==> src/rtl/opsum_writeback.sv <==
// opsum_writeback: drains the conv-unit opsum stream into the GLB, raw or int8-requantized.
// Optional build macro RELU_ENABLE_EN clamps negative requantized values to zero.
module opsum_writeback #(
    parameter int ADDR_W     = 12,
    parameter int FIFO_DEPTH = 4
) (
    input  logic              clk,
    input  logic              reset,
    input  logic              start,
    input  logic [ADDR_W-1:0] base_addr,
    input  logic [ADDR_W-1:0] word_count,
    input  logic              final_mode,
    input  logic [3:0]        shift,
    input  logic              in_valid,
    input  logic [31:0]       in_data,
    output logic              in_ready,
    output logic              glb_we,
    output logic [ADDR_W-1:0] glb_addr,
    output logic [31:0]       glb_wdata,
    input  logic              glb_ready,
    output logic              busy,
    output logic              done
);

    localparam int PTR_W = (FIFO_DEPTH > 1) ? $clog2(FIFO_DEPTH) : 1;
    localparam int CNT_W = PTR_W + 1;

    typedef enum logic [1:0] {
        S_IDLE,
        S_RUN,
        S_DONE
    } state_t;

    state_t            state_q, state_d;
    logic [ADDR_W-1:0] rem_q, rem_d;
    logic [ADDR_W-1:0] addr_q, addr_d;
    logic              final_q, final_d;
    logic [3:0]        shift_q, shift_d;
    logic [15:0]       pack_q, pack_d;
    logic              pack_vld_q, pack_vld_d;

    logic [31:0]       mem_q [FIFO_DEPTH];
    logic [31:0]       mem_d [FIFO_DEPTH];
    logic [PTR_W-1:0]  wr_q, wr_d;
    logic [PTR_W-1:0]  rd_q, rd_d;
    logic [CNT_W-1:0]  cnt_q, cnt_d;

    logic              full;
    logic              empty;
    logic              accept;
    logic              pop;
    logic              push;
    logic [31:0]       push_data;
    logic [7:0]        q0;
    logic [7:0]        q1;

    // Round-half-up arithmetic shift, then saturate to int8 (or [0,127] with ReLU).
    function automatic logic [7:0] requant(input logic [15:0] p, input logic [3:0] sh);
        logic signed [16:0] rnd;
        logic signed [16:0] sum;
        logic signed [16:0] r;
        rnd = (sh == 4'd0) ? 17'sd0 : (17'sd1 <<< (sh - 4'd1));
        sum = $signed({p[15], p}) + rnd;
        r   = sum >>> sh;
`ifdef RELU_ENABLE_EN
        if (r < 17'sd0) r = 17'sd0;
`endif
        if (r > 17'sd127) return 8'h7f;
        else if (r < -17'sd128) return 8'h80;
        else return r[7:0];
    endfunction

    assign q0 = requant(in_data[15:0], shift_q);
    assign q1 = requant(in_data[31:16], shift_q);

    assign full      = (cnt_q == CNT_W'(FIFO_DEPTH));
    assign empty     = (cnt_q == '0);
    assign in_ready  = (state_q == S_RUN) && !full && (rem_q != '0);
    assign accept    = in_valid && in_ready;
    assign glb_we    = !empty;
    assign pop       = glb_we && glb_ready;
    assign glb_wdata = empty ? 32'h0 : mem_q[rd_q];
    assign glb_addr  = addr_q;
    assign busy      = (state_q == S_RUN);
    assign done      = (state_q == S_DONE);

    // Job control: config latch, input counting, packing, flush and completion.
    always_comb begin
        state_d    = state_q;
        rem_d      = rem_q;
        addr_d     = addr_q;
        final_d    = final_q;
        shift_d    = shift_q;
        pack_d     = pack_q;
        pack_vld_d = pack_vld_q;
        push       = 1'b0;
        push_data  = 32'h0;
        unique case (state_q)
            S_IDLE: begin
                if (start) begin
                    if (word_count != '0) begin
                        state_d    = S_RUN;
                        rem_d      = word_count;
                        addr_d     = base_addr;
                        final_d    = final_mode;
                        shift_d    = shift;
                        pack_vld_d = 1'b0;
                    end else begin
                        state_d = S_DONE;
                    end
                end
            end
            S_RUN: begin
                if (accept) begin
                    rem_d = rem_q - ADDR_W'(1);
                    if (!final_q) begin
                        push      = 1'b1;
                        push_data = in_data;
                    end else if (!pack_vld_q) begin
                        pack_d     = {q1, q0};
                        pack_vld_d = 1'b1;
                    end else begin
                        push       = 1'b1;
                        push_data  = {q1, q0, pack_q};
                        pack_vld_d = 1'b0;
                    end
                end else if (rem_q == '0 && pack_vld_q && !full) begin
                    push       = 1'b1;
                    push_data  = {16'h0, pack_q};
                    pack_vld_d = 1'b0;
                end
                if (rem_q == '0 && !pack_vld_q &&
                    (empty || (cnt_q == CNT_W'(1) && pop))) begin
                    state_d = S_DONE;
                end
            end
            S_DONE: begin
                state_d = S_IDLE;
            end
            default: begin
                state_d = S_IDLE;
            end
        endcase
        if (pop) addr_d = addr_q + ADDR_W'(1);
    end

    // Output FIFO bookkeeping; simultaneous push and pop keep occupancy.
    always_comb begin
        mem_d = mem_q;
        wr_d  = wr_q;
        rd_d  = rd_q;
        cnt_d = cnt_q;
        if (push) begin
            mem_d[wr_q] = push_data;
            wr_d        = wr_q + PTR_W'(1);
        end
        if (pop) rd_d = rd_q + PTR_W'(1);
        unique case ({push, pop})
            2'b10:   cnt_d = cnt_q + CNT_W'(1);
            2'b01:   cnt_d = cnt_q - CNT_W'(1);
            default: cnt_d = cnt_q;
        endcase
    end

    // State registers; reset discards any in-flight job at once.
    always_ff @(posedge clk or negedge reset) begin
        if (!reset) begin
            state_q    <= S_IDLE;
            rem_q      <= '0;
            addr_q     <= '0;
            final_q    <= 1'b0;
            shift_q    <= '0;
            pack_q     <= '0;
            pack_vld_q <= 1'b0;
            wr_q       <= '0;
            rd_q       <= '0;
            cnt_q      <= '0;
            for (int i = 0; i < FIFO_DEPTH; i++) mem_q[i] <= '0;
        end else begin
            state_q    <= state_d;
            rem_q      <= rem_d;
            addr_q     <= addr_d;
            final_q    <= final_d;
            shift_q    <= shift_d;
            pack_q     <= pack_d;
            pack_vld_q <= pack_vld_d;
            wr_q       <= wr_d;
            rd_q       <= rd_d;
            cnt_q      <= cnt_d;
            mem_q      <= mem_d;
        end
    end

endmodule

==> config.mk <==
export PLATFORM = ihp-sg13g2
export DESIGN_NAME = opsum_writeback
export DESIGN_NICKNAME = d
export VERILOG_FILES = /design/src/rtl/opsum_writeback.sv
export SDC_FILE = /design/constraint.sdc
export NUM_CORES = 1
export LEC_CHECK = 0
export ABC_AREA = 0
export BUFFER_PORTS_ARGS = -buffer_cell sg13g2_buf_4
export CAP_MARGIN = 30
export CORE_ASPECT_RATIO = 2
export CORE_MARGIN = 20
export CORE_UTILIZATION = 64
export DETAILED_ROUTE_END_ITERATION = 16
export PLACE_DENSITY_LB_ADDON = 0.1
export SLEW_MARGIN = 40
export SYNTH_ARGS = -nofsm -noshare
export SYNTH_HDL_FRONTEND = slang
export SYNTH_SLANG_ARGS = --single-unit
==> constraint.sdc <==
create_clock -name clk -period 4.7 [get_ports clk]
set_input_delay 0.235 -clock clk [delete_from_list [all_inputs] [get_ports clk]]
set_output_delay 0.235 -clock clk [all_outputs]
set_load 0.005 [all_outputs]
==> run summary, run 1 <==
### Logic synthesis
* **Synth warnings** 1
* **synth cell count leaders** 211 x sg13g2_o21ai_1, 204 x sg13g2_nand2_1, 183 x sg13g2_dfrbpq_1, 159 x sg13g2_nor2_1, 158 x sg13g2_buf_1
* **Primary FF master, synth** sg13g2_dfrbpq_1
* **share of the synthesized area in the top cell type** 0.331
* **Net Count, Synth** 1979
* **top area cells in the synthesized netlist** sg13g2_dfrbpq_1 33%, sg13g2_o21ai_1 7.1%, sg13g2_mux4_1 6.0%
* **top cell type by total area after synthesis** sg13g2_dfrbpq_1
* **register area share after synthesis** 0.331
* **mean instance size in the synthesized netlist** 14.2 um2
* **synthesized netlist cell count** 1913
* **Netlist cell types** 41
* **post-synthesis register bit count** 183
* **area of the mapped netlist** 0.0271 mm2
* **most used standard cell by instance count after synthesis** sg13g2_o21ai_1

### Clock tree
* **number of gates given a new drive strength after cts** 0
* **worst skew pair latency** 0.30 ns
* **maximum buffer depth of the clock tree** 3
* **root cell of the clock tree** sg13g2_buf_16
* **clk sinks** 183
* **TritonCTS clock tree** done
* **htree depth** 5
* **count of hold-fix buffers inserted at cts** 0
* **number of buffers added by the clock tree synthesis step** 49
* **clock slew at reported path FFs** 0.02 ns
* **buffer count from post-CTS setup fixing** 0

### Hold path
* **Worst Hold Endpoint** glb_addr[10]
* **Worst Hold Class** in2reg
* **Worst Hold Depth** 3
* **source of the worst hold timing path** base_addr[10]

### Die
* **area inside the core boundary** 0.0416 mm2
* **standard-cell row count** 76
* **Initial Util** 0.650
* **area enclosed by the die boundary** 0.0614 mm2
* **number of ports placed on the die boundary** 114
* **Tapcell Cnt** 0
* **DIE HEIGHT** 331 um
* **die width** 185 um

### Setup path
* **required time at the endpoint of the critical path** 4.84 ns
* **data arrival time at the worst-slack endpoint** 4.04 ns
* **critical path class** reg2reg
* **dominant cell type by count on the critical path** sg13g2_a221oi_1
* **cells along the critical path** buf_1 -> and2_1 -> buf_1 -> a22oi_1 -> or2_1 -> a221oi_1 -> o21ai_1 -> a221oi_1 -> mux4_1 -> nand4_1 -> a221oi_1 -> and2_1 -> a22oi_1 -> buf_1 -> a221oi_1
* **type of origin of the critical path** flip-flop
* **worst-case reg-to-reg path depth** 15
* **highest fanout seen on the critical path** 8
* **crit-path leading delay family** compound AO/OA/AOI/OAI gates
* **worst setup slack for register-to-register paths** 0.80 ns
* **buffer and inverter count on the worst path** 3
* **Max stage delay on crit path** 0.54 ns
* **slowest cell on the critical path** sg13g2_a221oi_1
* **worst reg2reg endpoint** mem_q[22]
* **Worst setup EP type** flip-flop
* **Reg-to-Reg Start** shift_q[1]

### Power
* **Lkg Pwr** 941 nW
* **final total power** 8.96 mW
* **combinational cell fraction of total power** 0.396
* **sw frac** 0.316
* **reported net switching power** 2.83 mW
* **maximum vdd ir drop** 5.62 mV
* **cell internal pwr** 6.12 mW
* **part of the power in the clock network** 0.235
* **Pwr per Cell Area** 303 mW/mm2
* **power share of the sequential group** 0.369

### Global routing
* **maximum number of pins on one net before global-route repair** 17
* **Total Routing Usage GR** 0.144
* **initial antenna violation count** 0
* **Congestion Overflow GR** 0
* **via count of the first global-routing pass** 14000
* **global-route wire length before repair** 100000 um

### Timing
* **Relative slew margins** 0.746
* **final setup skew** 0.0124 ns
* **RSZ-0062 raised after global routing** no
* **fmax** 0.257 GHz
* **setup TNS** 0 ns
* **final critical path time including I/O delays and setup** 3.90 ns
* **number of slew-limit violations in the final report** 0
* **ratio of final minimum period to clock period** 0.829
* **worst slew pin tran** 0.637 ns
* **final number of hold-violating endpoints** 0
* **final-report setup violation count** 0
* **max-fanout violation count** 1

### Final layout
* **post-layout utilization of the core** 0.711
* **number of nets in the layout** 2057
* **# diodes** 0
* **relative area change from synthesis to final layout** 9.26%
* **fraction of layout cells with a size suffix above 1** 0.0966
* **Layout fillers** 2025

### Status
* **failing checks** max-fanout violations
* **run status** complete, but fails checks

### Routing
* **first-pass iteration count of the detailed router** 5
* **wirelength, routed** 66700 um
* **remaining number of nets flagged by the antenna check after routing** 0
* **mean routed wirelength per cell** 33.4 um
* **number of violations reported at the end of detailed-routing iteration 0** 1664
* **# DRC** 0
* **mean number of vias per cell** 7.67
* **Via Count** 15300

### Place
* **total half-perimeter wirelength after legalization and detailed placement** 53700 um
* **count of input and output buffers** 113
* **routability congestion estimate** 0.557

### Flow run
* **number of max-cap violations** 0

[registers in the layout (all words and copies together), names as in the netlist]
name	cells
pack_vld_q	1
wr_q	2
rem_q	12
rd_q	2
shift_q	4
state_q	2
glb_addr	12
pack_q	16
final_q	1
cnt_q	3
mem_q	128
[kinds of logic (layout without fill, tap and decap cells)]
group | after synthesis | after routing | synth area share
AOI/OAI and AO/OA | 497 | 497 | 0.192
xor gates and xnor gates | 36 | 36 | 0.0193
buffers and inverters | 333 | 418 | 0.115
DFF | 183 | 183 | 0.331
muxes | 86 | 86 | 0.0893
and+or+nand+nor | 778 | 778 | 0.253
[cell usage in the layout (no fill, tap or decap), types with 2 or more instances in the layout]
cell type        count
sg13g2_nand4_1      25
sg13g2_nand3b_1     14
sg13g2_a21oi_1     113
sg13g2_or2_1        26
sg13g2_buf_4       113
sg13g2_nand2b_1     25
sg13g2_and4_1       14
sg13g2_nor2_2        6
sg13g2_and3_2        5
sg13g2_inv_2         2
sg13g2_buf_1       199
sg13g2_or3_1         6
sg13g2_mux2_1       43
sg13g2_or4_1         7
sg13g2_mux4_1       43
sg13g2_and3_1       24
sg13g2_nand2_1     204
sg13g2_nor2b_1      52
sg13g2_nor4_2        3
sg13g2_buf_16       49
sg13g2_a22oi_1      52
sg13g2_xnor2_1      30
sg13g2_o21ai_1     211
sg13g2_nor4_1       25
sg13g2_and2_1       79
sg13g2_dfrbpq_1    183
sg13g2_nand3_1      64
sg13g2_inv_1        53
sg13g2_nor3_1       32
sg13g2_xor2_1        6
sg13g2_buf_2         2
sg13g2_nor2_1      159
sg13g2_a221oi_1     83
sg13g2_nor2b_2       4
sg13g2_a21oi_2       4
sg13g2_nand2_2       2
sg13g2_a21o_1       33
[worst max-delay path by stage]
stage / start / end / slack (ns) / depth (start not counted)
finish: shift_q[1] / mem_q[22] / 0.80 / 15
global route: shift_q[2] / mem_q[24] / 0.51 / 14
CTS: shift_q[1] / mem_q[22] / 0.89 / 15
detailed placement: shift_q[1] / mem_q[22] / 0.91 / 15
global placement: shift_q[1] / mem_q[86] / 1.0 / 15
floorplan: shift_q[3] / mem_q[86] / 2.25 / 20
[cell type report]
| type | count | area [um2] | share of cell area |
|---|---|---|---|
| flip-flops and latches | 183 | 8960 | 0.303 |
| clock inverters | 9 | 49.0 | 0.00166 |
| inverters | 46 | 254 | 0.00858 |
| multi-input cells | 1397 | 15000 | 0.507 |
| repair buffers | 314 | 3100 | 0.105 |
| clock buffers | 49 | 2220 | 0.0751 |
[metal layers]
layer   wire length [um]  up-vias  part of all wire  GRT usage
Metal3             22800     1155              0.34      0.166
Metal5                36        -           0.00054          0
Metal2             33300     7102              0.50      0.407
Metal4             10500        9              0.16     0.0346
Metal1                 -     7055                 -          -
[tightest hold or removal path, delay by kind of cell]
| kind | cells | cell delay [ns] |
|---|---|---|
| simple gates | 2 | 0.10 |
| buf+inv | 1 | 0.06 |
[power by group through the flow]
stage | logic, mW | clock network [mW] | registers [mW]
global placement | 3.42 | 0 | 3.29
finish | 3.54 | 2.10 | 3.31
floorplan | 2.69 | 0 | 3.19
global route | 3.83 | 2.17 | 3.35
detailed placement | 3.47 | 0 | 3.31
CTS | 3.51 | 2.10 | 3.30
[through the flow]
step                hold slack, ns  cells  setup WS (ns)  cell area (um2)
floorplan                    0.262   1913           2.25            27100
global placement             0.270   1940          0.996            27300
detailed placement           0.276   1940          0.910            27300
CTS                          0.104   1998          0.887            29600
global route                 0.101   1998          0.514            29600
finish                       0.136   1998          0.804            29600
Power figures use the tool's default switching activity.
==> run 2, diff against run 1 <==
Settings changed: CORE_UTILIZATION 64 to 62.
Clock period 4.7 ns to 3.6 ns, I/O delays scaled along.
==> run 2 against run 1 <==
The run still ends with max-fanout violations unresolved. Design area increased by 0.80%. Global-route usage decreased by 0.11 points. Combinational power increased by 32%.
==> run summary, run 2 (same netlist as run 1, synthesis figures left out) <==
### Clock tree
* **root cell of the clock tree** sg13g2_buf_16
* **clk sinks** 183
* **TritonCTS clock tree** done
* **number of buffers added by the clock tree synthesis step** 49
* **maximum buffer depth of the clock tree** 3
* **worst skew pair latency** 0.29 ns
* **clock slew at reported path FFs** 0.02 ns
* **count of hold-fix buffers inserted at cts** 0
* **htree depth** 5

### Timing
* **ratio of final minimum period to clock period** 0.947
* **max-fanout violation count** 1
* **fmax** 0.293 GHz
* **RSZ-0062 raised after global routing** no
* **setup TNS** 0 ns
* **final setup skew** 0.00902 ns
* **final-report setup violation count** 0
* **worst slew pin tran** 0.459 ns
* **final critical path time including I/O delays and setup** 3.41 ns
* **Relative slew margins** 0.817
* **final number of hold-violating endpoints** 0
* **worst-case hold slack** 0.0680 ns
* **number of slew-limit violations in the final report** 0

### Final layout
* **design area** 0.0298 mm2
* **number of flip-flops in the largest register** 128
* **# diodes** 0
* **Layout Cells excl Fill** 2025
* **register bank with the most flops** mem_q
* **number of nets in the layout** 2084
* **commonest non-fill, non-tap cell in the layout** sg13g2_buf_1
* **relative area change from synthesis to final layout** 10.1%
* **most used cells in the layout excluding fill and tap cells** 216 x sg13g2_buf_1, 211 x sg13g2_o21ai_1, 203 x sg13g2_nand2_1, 183 x sg13g2_dfrbpq_1, 159 x sg13g2_nor2_1
* **fraction of layout cells with a size suffix above 1** 0.101
* **registers with the most flip-flops** mem_q x128, pack_q x16

### Setup path
* **Worst setup EP type** flip-flop
* **Reg-to-Reg Start** shift_q[1]
* **worst reg2reg endpoint** mem_q[83]
* **type of origin of the critical path** flip-flop
* **highest fanout seen on the critical path** 8
* **required time at the endpoint of the critical path** 3.74 ns
* **worst setup slack for register-to-register paths** 0.19 ns
* **data arrival time at the worst-slack endpoint** 3.55 ns
* **critical path class** reg2reg
* **worst-case reg-to-reg path depth** 17

### Power
* **part of the power in the clock network** 0.233
* **maximum vdd ir drop** 8.37 mV
* **cell internal pwr** 8.03 mW
* **Lkg Pwr** 1010 nW
* **Pwr per Cell Area** 393 mW/mm2
* **reported net switching power** 3.71 mW
* **final total power** 11.7 mW
* **power share of the sequential group** 0.369
* **sw frac** 0.316
* **combinational cell fraction of total power** 0.399

### Die
* **area enclosed by the die boundary** 0.0630 mm2
* **DIE HEIGHT** 336 um
* **Tapcell Cnt** 0
* **standard-cell row count** 77
* **number of ports placed on the die boundary** 114
* **Initial Util** 0.632
* **die width** 188 um
* **area inside the core boundary** 0.0429 mm2

### Routing
* **Via Count** 15400
* **mean routed wirelength per cell** 33.7 um
* **wirelength, routed** 68300 um
* **number of violations reported at the end of detailed-routing iteration 0** 1456
* **first-pass iteration count of the detailed router** 5
* **# DRC** 0
* **mean number of vias per cell** 7.61
* **remaining number of nets flagged by the antenna check after routing** 0

### Hold path
* **Worst Hold Class** in2reg
* **Worst Hold Endpoint** rem_q[11]
* **source of the worst hold timing path** word_count[11]
* **Worst Hold Depth** 3

### Flow run
* **number of max-cap violations** 0

### Place
* **post-placement cell area** 0.0275 mm2
* **count of input and output buffers** 113
* **total half-perimeter wirelength after legalization and detailed placement** 55200 um
* **Placed Instances** 1959
* **routability congestion estimate** 0.567

### Status
* **run status** complete, but fails checks
* **failing checks** max-fanout violations

### Global routing
* **via count of the first global-routing pass** 14100
* **Congestion Overflow GR** 0
* **global-route wire length before repair** 103000 um
* **initial antenna violation count** 0
* **maximum number of pins on one net before global-route repair** 17
* **Total Routing Usage GR** 0.143

## run 2: cell count changes in the layout (fill, tap and decap cells not counted), sizes merged
| cell | previous run | this run |
|---|---|---|
| buf | 363 | 390 |
## run 2: critical path, stage by stage (launching register included)
cell and delay [ns]:
sg13g2_dfrbpq_1 0.24, sg13g2_buf_1 0.17, sg13g2_buf_1 0.18, sg13g2_and2_1 0.18
sg13g2_buf_1 0.24, sg13g2_nand4_1 0.26, sg13g2_nand3_1 0.17, sg13g2_nor2_2 0.10
sg13g2_a221oi_1 0.27, sg13g2_nor2_1 0.12, sg13g2_a21o_1 0.18, sg13g2_mux4_1 0.20
sg13g2_or4_1 0.21, sg13g2_a221oi_1 0.13, sg13g2_buf_2 0.19, sg13g2_buf_1 0.18
sg13g2_and3_1 0.16, sg13g2_a221oi_1 0.07
## run 2: worst max-delay path by stage
stage | startpoint | to | slack (ns) | depth (start not counted)
2_1_floorplan | shift_q[3] | mem_q[86] | 1.15 | 20
3_3_place_gp | shift_q[1] | mem_q[53] | 0.25 | 16
3_5_place_dp | shift_q[0] | mem_q[82] | 0.22 | 16
4_1_cts | shift_q[0] | mem_q[83] | 0.20 | 16
5_1_grt | shift_q[1] | mem_q[83] | 0.03 | 17
6_report | shift_q[1] | mem_q[83] | 0.19 | 17
## run 2: area by class of cell
type	instances	area [um2]
Fill cell	2132	13100
Clock inverter	9	49.0
Inverter	46	254
Sequential cell	183	8960
Clock buffer	49	2220
Multi-Input combinational cell	1397	15000
Timing Repair Buffer	341	3340
## run 2: power groups by stage
stage               Combinational, mW  Clock [mW]  Sequential, mW
global placement                 4.50           0            4.31
floorplan                        3.51           0            4.16
finish                           4.68        2.73            4.33
global route                     5.06        2.82            4.40
CTS                              4.62        2.74            4.33
detailed placement               4.57           0            4.34
## run 2: timing repair
item,4_1_cts,5_1_grt
setup endpoints to repair,0,63
endpoints found under the hold margin,0,0
setup buffers,0,8
resized for setup,0,1
## run 2: metal layers
layer   wire length (um)  part of all wire  GRT usage
Metal5                46           0.00067          0
Metal4             10900              0.16     0.0403
Metal3             23200              0.34      0.164
Metal2             34100              0.50      0.403
## run 2: metrics by stage
stage / util / setup slack [ns]
2_1_floorplan: - / 1.15
3_3_place_gp: 0.641 / 0.255
3_5_place_dp: 0.641 / 0.223
4_1_cts: 0.694 / 0.204
5_1_grt: 0.696 / 0.0256
6_report: 0.696 / 0.192
==> run 3, diff against run 2 <==
Settings changed: BUFFER_PORTS_ARGS -buffer_cell sg13g2_buf_4 to unset, CORE_UTILIZATION 62 to 64, DONT_BUFFER_PORTS set to 1, RECOVER_POWER set to 100.
==> run 3 against run 2 <==
The flow finishes with violations (negative hold slack, max-fanout violations). Clock skew increased by 0.0049 ns. Die area decreased by 2.6%. Routed wire length increased by 0.97%. Worst setup slack improved by 0.063 ns. Critical path depth decreased by 1. Sequential share of layout area increased by 1.9 points. Utilization decreased by 2.2 points. Via count decreased by 3.3%. Cell count decreased by 7.3%.
==> run summary, run 3 (same netlist as run 1, synthesis figures left out) <==
### Die
* **die width** 185 um
* **number of ports placed on the die boundary** 114
* **area inside the core boundary** 0.0416 mm2
* **Tapcell Cnt** 0
* **standard-cell row count** 76
* **Initial Util** 0.650
* **DIE HEIGHT** 331 um
* **area enclosed by the die boundary** 0.0614 mm2

### Clock tree
* **number of gates given a new drive strength after cts** 0
* **clk sinks** 183
* **worst skew pair latency** 0.30 ns
* **number of buffers added by the clock tree synthesis step** 49
* **maximum buffer depth of the clock tree** 3
* **htree depth** 5
* **TritonCTS clock tree** done
* **clock slew at reported path FFs** 0.02 ns
* **root cell of the clock tree** sg13g2_buf_16

### Setup path
* **cells along the critical path** buf_1 -> nor2b_2 -> nand2_1 -> a221oi_1 -> o21ai_1 -> buf_1 -> a21o_1 -> a21oi_1 -> mux2_1 -> nand4_1 -> or4_1 -> a221oi_1 -> buf_2 -> buf_1 -> and3_1 -> a221oi_1
* **data arrival time at the worst-slack endpoint** 3.49 ns
* **required time at the endpoint of the critical path** 3.74 ns
* **crit-path leading delay family** simple AND/OR/NAND/NOR gates
* **highest fanout seen on the critical path** 8
* **critical path class** reg2reg
* **type of origin of the critical path** flip-flop
* **buffer and inverter count on the worst path** 4
* **slowest cell on the critical path** sg13g2_o21ai_1
* **Worst setup EP type** flip-flop
* **Max stage delay on crit path** 0.27 ns

### Timing
* **ratio of final minimum period to clock period** 0.929
* **worst-case hold slack** -0.00595 ns
* **setup TNS** 0 ns
* **final-report setup violation count** 0
* **final critical path time including I/O delays and setup** 3.35 ns
* **max-fanout violation count** 1
* **final number of hold-violating endpoints** 2
* **Final WS setup** 0.255 ns
* **fmax** 0.299 GHz
* **RSZ-0062 raised after global routing** no
* **number of slew-limit violations in the final report** 0
* **worst slew pin tran** 0.600 ns
* **Relative slew margins** 0.761
* **final setup skew** 0.0139 ns

### Place
* **count of input and output buffers** 0
* **routability congestion estimate** 0.529
* **post-placement cell area** 0.0255 mm2
* **total half-perimeter wirelength after legalization and detailed placement** 53900 um
* **post-placement setup slack** 0.254 ns
* **Placed Instances** 1804

### Final layout
* **number of flip-flops in the largest register** 128
* **design area** 0.0280 mm2
* **most used cells in the layout excluding fill and tap cells** 211 x sg13g2_o21ai_1, 204 x sg13g2_nand2_1, 183 x sg13g2_dfrbpq_1, 172 x sg13g2_buf_1, 159 x sg13g2_nor2_1
* **commonest non-fill, non-tap cell in the layout** sg13g2_o21ai_1
* **number of nets in the layout** 1936
* **# diodes** 0
* **post-layout utilization of the core** 0.673
* **fraction of layout cells with a size suffix above 1** 0.0448
* **relative area change from synthesis to final layout** 3.51%
* **Layout fillers** 2081
* **register bank with the most flops** mem_q
* **registers with the most flip-flops** mem_q x128, pack_q x16
* **Layout Cells excl Fill** 1877

### Routing
* **wirelength, routed** 68900 um
* **mean routed wirelength per cell** 36.7 um
* **total length of routed Metal3 wires** 23700 um
* **remaining number of nets flagged by the antenna check after routing** 0
* **first-pass iteration count of the detailed router** 5
* **Via Count** 14900
* **mean number of vias per cell** 7.94
* **routed length on Metal4** 10800 um
* **number of violations reported at the end of detailed-routing iteration 0** 1355
* **# DRC** 0
* **Routed Metal2 length** 34400 um

### Power
* **Pwr per Cell Area** 405 mW/mm2
* **Lkg Pwr** 1020 nW
* **maximum vdd ir drop** 5.66 mV
* **final total power** 11.4 mW

### Global routing
* **initial antenna violation count** 1
* **global-route wire length before repair** 102000 um
* **Congestion Overflow GR** 0
* **maximum number of pins on one net before global-route repair** 184
* **Total Routing Usage GR** 0.148
* **via count of the first global-routing pass** 13500

### Flow run
* **number of max-cap violations** 0

### Status
* **run status** complete, but fails checks
* **failing checks** negative hold slack, max-fanout violations

### Hold path
* **Worst Hold Class** in2async

[run 3: path summary, 6_finish.rpt]
| path | slack, ns | from | depth (start not counted) | end |
|---|---|---|---|---|
| setup / recovery | 0.25 | shift_q[2] | 16 | mem_q[83] |
| hold / removal | -0.006 | reset | 0 | rem_q[4] |
| setup reg to reg | 0.25 | shift_q[2] | 16 | mem_q[83] |
| hold reg to reg | 0.28 | pack_q[15] | 2 | pack_q[15] |
| max in group asynchronous | 3.34 | reset | 0 | pack_q[9] |
| min in group clk | 0.03 | base_addr[3] | 2 | glb_addr[3] |
[run 3: layer usage]
layer | global-route usage | vias to the layer above | share of wire
Metal5 | 0 | - | 0.00086
Metal4 | 0.0461 | 20 | 0.16
Metal3 | 0.174 | 1015 | 0.34
Metal2 | 0.405 | 7074 | 0.50
Metal1 | - | 6797 | -
[run 3: report_power, final]
part / switching (mW) / internal, mW
Sequential: 0.370 / 3.96
Clock: 0.779 / 1.98
Combinational: 2.51 / 1.78
[run 3: area by class of cell]
| type | count | area [um2] | share of cell area |
|---|---|---|---|
| multi-input cells | 1397 | 15000 | 0.535 |
| flip-flops and latches | 183 | 8960 | 0.320 |
| clock buffers | 49 | 2220 | 0.0793 |
| repair buffers | 193 | 1550 | 0.0552 |
| inverters | 46 | 254 | 0.00906 |
| clock inverters | 9 | 49.0 | 0.00175 |
[run 3: what timing repair did]
action                                  in CTS  in global routing
setup buffers                                0                  2
endpoints found under the setup margin       0                  9
hold endpoints to repair                    11                  2
hold buffers                                11                  2
[run 3: worst reg2reg max path: stages (launching register included)]
cell             delay [ns]
sg13g2_dfrbpq_1        0.22
sg13g2_buf_1           0.19
sg13g2_nor2b_2         0.26
sg13g2_nand2_1         0.23
sg13g2_a221oi_1        0.20
sg13g2_o21ai_1         0.27
sg13g2_buf_1           0.16
sg13g2_a21o_1          0.15
sg13g2_a21oi_1         0.17
sg13g2_mux2_1          0.17
sg13g2_nand4_1         0.24
sg13g2_or4_1           0.22
sg13g2_a221oi_1        0.14
sg13g2_buf_2           0.19
sg13g2_buf_1           0.19
sg13g2_and3_1          0.14
sg13g2_a221oi_1        0.07
